--- config.mk ---
export PLATFORM = ihp-sg13g2
export DESIGN_NAME = multicycle_arith_ctrl
export DESIGN_NICKNAME = d
export VERILOG_FILES = /design/src/rtl/multicycle_arith_ctrl_pkg.sv /design/src/rtl/arith_decode.sv /design/src/rtl/multicycle_arith_ctrl.sv
export SDC_FILE = /design/constraint.sdc
export NUM_CORES = 1
export LEC_CHECK = 0
export ABC_CLOCK_PERIOD_IN_PS = 1000
export BUFFER_PORTS_ARGS = -buffer_cell sg13g2_buf_2
export CAP_MARGIN = 30
export CORE_AREA = 25 25 88 91
export CTS_CLUSTER_DIAMETER = 60
export DETAILED_ROUTE_END_ITERATION = 8
export DIE_AREA = 0 0 113 116
export PLACE_DENSITY = 0.5
export SYNTH_ARGS = -nofsm -noshare
export SYNTH_HDL_FRONTEND = slang
export SYNTH_SLANG_ARGS = --single-unit
export TNS_END_PERCENT = 10
--- constraint.sdc ---
create_clock -name clock -period 1 [get_ports clock]
set_input_delay 0.1 -clock clock [delete_from_list [all_inputs] [get_ports clock]]
set_output_delay 0.1 -clock clock [all_outputs]
set_load 0.01 [all_outputs]
--- src/rtl/multicycle_arith_ctrl_pkg.sv ---
// Shared ALU/MIPS definitions: opcode/funct constants, ALU codes, FSM states.
package multicycle_arith_ctrl_pkg;

  localparam int unsigned OP_W     = 6;
  localparam int unsigned FN_W     = 6;
  localparam int unsigned ALU_OP_W = 3;
  localparam int unsigned SRCB_W   = 2;

  // Shared ALU operation codes; ALU_NONE is the idle/don't-care value.
  localparam logic [ALU_OP_W-1:0] ALU_NONE = 3'b000;
  localparam logic [ALU_OP_W-1:0] ALU_ADD  = 3'b010;
  localparam logic [ALU_OP_W-1:0] ALU_SUB  = 3'b011;
  localparam logic [ALU_OP_W-1:0] ALU_AND  = 3'b100;
  localparam logic [ALU_OP_W-1:0] ALU_OR   = 3'b101;
  localparam logic [ALU_OP_W-1:0] ALU_NOR  = 3'b110;
  localparam logic [ALU_OP_W-1:0] ALU_XOR  = 3'b111;

  // ALU B-operand selects (2'b11 is unused).
  localparam logic [SRCB_W-1:0] SRCB_RT   = 2'b00;
  localparam logic [SRCB_W-1:0] SRCB_FOUR = 2'b01;
  localparam logic [SRCB_W-1:0] SRCB_IMM  = 2'b10;

  // Opcodes (IR[31:26]).
  localparam logic [OP_W-1:0] OP_RTYPE = 6'h00;
  localparam logic [OP_W-1:0] OP_ADDI  = 6'h08;
  localparam logic [OP_W-1:0] OP_ANDI  = 6'h0C;
  localparam logic [OP_W-1:0] OP_ORI   = 6'h0D;
  localparam logic [OP_W-1:0] OP_XORI  = 6'h0E;

  // R-type funct codes (IR[5:0]).
  localparam logic [FN_W-1:0] FN_ADD = 6'h20;
  localparam logic [FN_W-1:0] FN_SUB = 6'h22;
  localparam logic [FN_W-1:0] FN_AND = 6'h24;
  localparam logic [FN_W-1:0] FN_OR  = 6'h25;
  localparam logic [FN_W-1:0] FN_XOR = 6'h26;
  localparam logic [FN_W-1:0] FN_NOR = 6'h27;

  typedef enum logic [2:0] {
    ST_IDLE   = 3'd0,
    ST_FETCH  = 3'd1,
    ST_DECODE = 3'd2,
    ST_EXEC   = 3'd3,
    ST_WB     = 3'd4,
    ST_EXC    = 3'd5
  } state_e;

  // Decode result latched in DECODE and replayed in EXEC/WB.
  typedef struct packed {
    logic                legal;
    logic [ALU_OP_W-1:0] alu_op;
    logic                rd_src;
    logic [SRCB_W-1:0]   alu_src_b;
  } decode_t;

  localparam decode_t DECODE_NONE = '{
    legal:     1'b0,
    alu_op:    ALU_NONE,
    rd_src:    1'b0,
    alu_src_b: SRCB_RT
  };

endpackage

--- src/rtl/arith_decode.sv ---
// Combinational opcode/funct classifier for the arithmetic/logic subset.
module arith_decode
  import multicycle_arith_ctrl_pkg::*;
(
  input  logic [OP_W-1:0]     opcode,
  input  logic [FN_W-1:0]     funct,
  output logic                legal,
  output logic [ALU_OP_W-1:0] alu_op,
  output logic                rd_src,
  output logic [SRCB_W-1:0]   alu_src_b
);

  // Classify: R-type uses rt and writes rd, I-type uses imm16 and writes rt.
  always_comb begin
    legal     = 1'b0;
    alu_op    = ALU_NONE;
    rd_src    = 1'b0;
    alu_src_b = SRCB_RT;
    case (opcode)
      OP_RTYPE: begin
        legal = 1'b1;
        case (funct)
          FN_ADD:  alu_op = ALU_ADD;
          FN_SUB:  alu_op = ALU_SUB;
          FN_AND:  alu_op = ALU_AND;
          FN_OR:   alu_op = ALU_OR;
          FN_NOR:  alu_op = ALU_NOR;
          FN_XOR:  alu_op = ALU_XOR;
          default: legal  = 1'b0;
        endcase
      end
      OP_ADDI: begin
        legal     = 1'b1;
        alu_op    = ALU_ADD;
        rd_src    = 1'b1;
        alu_src_b = SRCB_IMM;
      end
      OP_ANDI: begin
        legal     = 1'b1;
        alu_op    = ALU_AND;
        rd_src    = 1'b1;
        alu_src_b = SRCB_IMM;
      end
      OP_ORI: begin
        legal     = 1'b1;
        alu_op    = ALU_OR;
        rd_src    = 1'b1;
        alu_src_b = SRCB_IMM;
      end
      OP_XORI: begin
        legal     = 1'b1;
        alu_op    = ALU_XOR;
        rd_src    = 1'b1;
        alu_src_b = SRCB_IMM;
      end
      default: ;
    endcase
  end

endmodule

--- src/rtl/multicycle_arith_ctrl.sv ---
// Multicycle controller sequencing one shared ALU: IDLE/FETCH/DECODE/EXEC/WB/EXC.
// Outputs are decoded from the state register and latched decode; only the
// FETCH strobes are qualified by mem_ready.
module multicycle_arith_ctrl
  import multicycle_arith_ctrl_pkg::*;
(
  input  logic                clock,
  input  logic                reset,
  input  logic                run,
  input  logic                mem_ready,
  input  logic [OP_W-1:0]     opcode,
  input  logic [FN_W-1:0]     funct,
  output logic                ir_write,
  output logic                pc_write,
  output logic                alu_src_a,
  output logic [SRCB_W-1:0]   alu_src_b,
  output logic [ALU_OP_W-1:0] alu_op,
  output logic                aluout_write,
  output logic                rd_src,
  output logic                reg_write,
  output logic                except,
  output logic                busy
);

  state_e  state_q, state_d;
  decode_t dec_q, dec_d;
  logic    except_q, except_d;

  logic                dec_legal;
  logic [ALU_OP_W-1:0] dec_alu_op;
  logic                dec_rd_src;
  logic [SRCB_W-1:0]   dec_alu_src_b;

  arith_decode u_arith_decode (
    .opcode    (opcode),
    .funct     (funct),
    .legal     (dec_legal),
    .alu_op    (dec_alu_op),
    .rd_src    (dec_rd_src),
    .alu_src_b (dec_alu_src_b)
  );

  // State register.
  always_ff @(posedge clock or negedge reset) begin
    if (!reset) begin
      state_q <= ST_IDLE;
    end else begin
      state_q <= state_d;
    end
  end

  // Latched decode and sticky exception flag.
  always_ff @(posedge clock or negedge reset) begin
    if (!reset) begin
      dec_q    <= DECODE_NONE;
      except_q <= 1'b0;
    end else begin
      dec_q    <= dec_d;
      except_q <= except_d;
    end
  end

  // Next-state and output decode.
  always_comb begin
    state_d      = state_q;
    dec_d        = dec_q;
    except_d     = except_q;
    ir_write     = 1'b0;
    pc_write     = 1'b0;
    alu_src_a    = 1'b0;
    alu_src_b    = SRCB_RT;
    alu_op       = ALU_NONE;
    aluout_write = 1'b0;
    rd_src       = 1'b0;
    reg_write    = 1'b0;
    busy         = 1'b0;
    case (state_q)
      ST_IDLE: begin
        if (run) state_d = ST_FETCH;
      end
      ST_FETCH: begin
        busy = 1'b1;
        if (mem_ready) begin
          ir_write  = 1'b1;
          pc_write  = 1'b1;
          alu_src_a = 1'b0;
          alu_src_b = SRCB_FOUR;
          alu_op    = ALU_ADD;
          state_d   = ST_DECODE;
        end
      end
      ST_DECODE: begin
        busy  = 1'b1;
        dec_d = '{
          legal:     dec_legal,
          alu_op:    dec_alu_op,
          rd_src:    dec_rd_src,
          alu_src_b: dec_alu_src_b
        };
        if (dec_legal) begin
          state_d = ST_EXEC;
        end else begin
          state_d  = ST_EXC;
          except_d = 1'b1;
        end
      end
      ST_EXEC: begin
        busy = 1'b1;
        // An illegal latched class cannot reach EXEC; trap defensively if it does.
        if (dec_q.legal) begin
          alu_src_a    = 1'b1;
          alu_src_b    = dec_q.alu_src_b;
          alu_op       = dec_q.alu_op;
          aluout_write = 1'b1;
          state_d      = ST_WB;
        end else begin
          state_d  = ST_EXC;
          except_d = 1'b1;
        end
      end
      ST_WB: begin
        busy      = 1'b1;
        reg_write = 1'b1;
        rd_src    = dec_q.rd_src;
        state_d   = run ? ST_FETCH : ST_IDLE;
      end
      ST_EXC: begin
        state_d = ST_EXC;
      end
      default: begin
        state_d = ST_IDLE;
      end
    endcase
  end

  assign except = except_q;

endmodule

==> metrics.csv <==
metric,value,unit
status,"complete, no violations",
fill_cells,284,
drc,0,
fin_nets,135,
drv_fanout,0,
grt_pass1_wl,4442,um
timing_worst_slew_pin_value,0.2732,ns
syn_inst,77,
ir_worst_vdd,0.005203,V
skew,0.009706,ns
vias,669,
clk_pin_slew_worst_paths,0.06,ns
ant_nets,0,
endpoint_kind,output pin,
maxCapViolCount,0,
setup_tns,0,ns
grt_pass1_vias,695,
syn_area,1110,um2
n_tap_cell,0,
area_delta_synth_final,35.78,%
synth-seq-cells,9,
synth_nets,93,
finalHoldViolations,0,
cts_hold_buffers,0,
die_area,13110,um2
cp.arrival,0.84,ns
synth_cell_type_count,23,
cp_num_buf_inv,1,
top_usage_layer,Metal2,
drt-vias-per-instance,5.669,
drv_slew,0,
antenna_found_initial,0,
root_buffer,buf_2,
cts_made_buffers,3,
rsz0062_at_grt,yes,
io_buffer_count,28,
dp_cells,108,
drt_iter0_markers,20,
cts_buffer_depth,2,
avgSynthCellArea,14.42,um2
totalWireLength,2925,um
stdcell_area,1508,um2
drive_gt1_share,39.83,%
critical_path_class,flop to output pin,
firstDrtPassIters,4,
gp_congestion,0.5288,
grt_util_all_layers,3.139,%
fin_crit,0.9368,ns
worst-path-max-fanout,6,
routedWlPerCell,24.79,um
placed_area,1379,um2
hold-worst-slack,0.09676,ns
pre_cts_ws,0.05287,ns
mostFrequentLayoutCell,buf_2,
fin_util,37.60,%
die_h,116,um
layout_common_cells,"buf_2, buf_1, nor2_1, dfrbpq_1",
initial_utilization,27.69,%
cp.required,0.90,ns
die_w,113,um
cp_slowest_stage_delay,0.19,ns
cts_sinks,9,
timing.fmax,1068,MHz
clk_latency,0.16,ns
critical_path.cell_chain,nand2b_2 -> nor2_2 -> a21o_1 -> buf_2,
fin_ws,0.06324,ns
slowest_stage,dfrbpq_1,
htreeDepth,1,
num_rows,17,
gr-usage-metal4,0,%
p_leak,158.9,nW
setup_viol,0,
use_metal3,5.459,%
cellPowerDensity,938.1,nW/um2
dp_hpwl,2449,um
diodes,0,
hold_path.class,primary input to async pin,
cts_tree,built,
grt_overflow_total,0,
grt.metal2_usage,7.243,%
final_cells,118,
seq_area_frac_synth,39.71,%
grt_start_max_net_pins,9,
power,1.414,mW
path_delay_family,simple AND/OR/NAND/NOR gates,
yosys_warnings,1,
slew_headroom,89.10,%
coreArea,4010,um2
pin_count,29,
period_share,93.68,%
startpoint_type,flop,
[cell type report]
cell class	instances	area [um2]	area share, %
repair buffers	41	359.3	23.83
clock inverters	1	5.443	0.3610
flip-flops and latches	9	444.5	29.48
inverters	5	27.22	1.805
clock buffers	3	27.22	1.805
multi-input cells	59	644.1	42.72
[path summary, 6_finish.rpt]
kind	slack, ns	endpoint	start	cells past startpoint
worst max-delay path	0.06	alu_op[1]	state_q[2]	4
worst min-delay path	0.1	state_q[0]	reset	1
worst max register to register	0.07	except	state_q[2]	5
worst min register to register	0.30	dec_q[3]	dec_q[3]	2
max in group asynchronous	0.59	dec_q[6]	reset	2
min in group clock	0.14	state_q[0]	run	3
[logic make-up after synthesis]
family	count (synthesis)	share of synthesized area [%]
xor gates and xnor gates	2	2.615
and+or+nand+nor	40	33.99
buffers and inverters	9	5.719
AOI/OAI and AO/OA	16	16.33
muxes	1	1.634
DFF	9	39.71
[metal layers]
layer   vias to the layer above  routed length (um)
Metal1                      357                   -
Metal2                      308                1470
Metal3                        4                1441
Metal4                        0                  14
Metal5                        -                   0
[where the power goes]
part,switching [mW],internal (mW),total (mW)
registers,0.0533,0.667,0.720
logic,0.270,0.278,0.548
clock network,0.0835,0.0628,0.146
[repair_timing]
item | in CTS | in global routing
resized for setup | 5 | 9
pin swaps | 0 | 2
setup endpoints to repair | 9 | 11
setup buffers | 0 | 6
[cells in the mapped netlist]
library cell,number,area [um2]
dfrbpq_1,9,440.9
nor2_1,9,65.32
nor3_1,7,63.50
o21ai_1,6,54.43
and2_1,5,45.36
inv_1,5,27.22
a221oi_1,4,58.06
nand2_1,4,29.03
nor2b_1,4,36.29
a21o_1,3,38.10
buf_1,3,21.77
nand2b_1,3,27.22
or2_1,3,27.22
a22oi_1,2,21.70
nor4_2,2,43.55
a21oi_1,1,9.072
buf_4,1,14.52
mux2_1,1,18.14
nand2b_2,1,14.52
nor4_1,1,10.89
or4_1,1,14.52
xnor2_1,1,14.52
xor2_1,1,14.52
[state kept, by name, summed over array words and instances, names as in the netlist]
name     cells
dec_q        5
except       1
state_q      3
(Power assumes the default switching activity.)
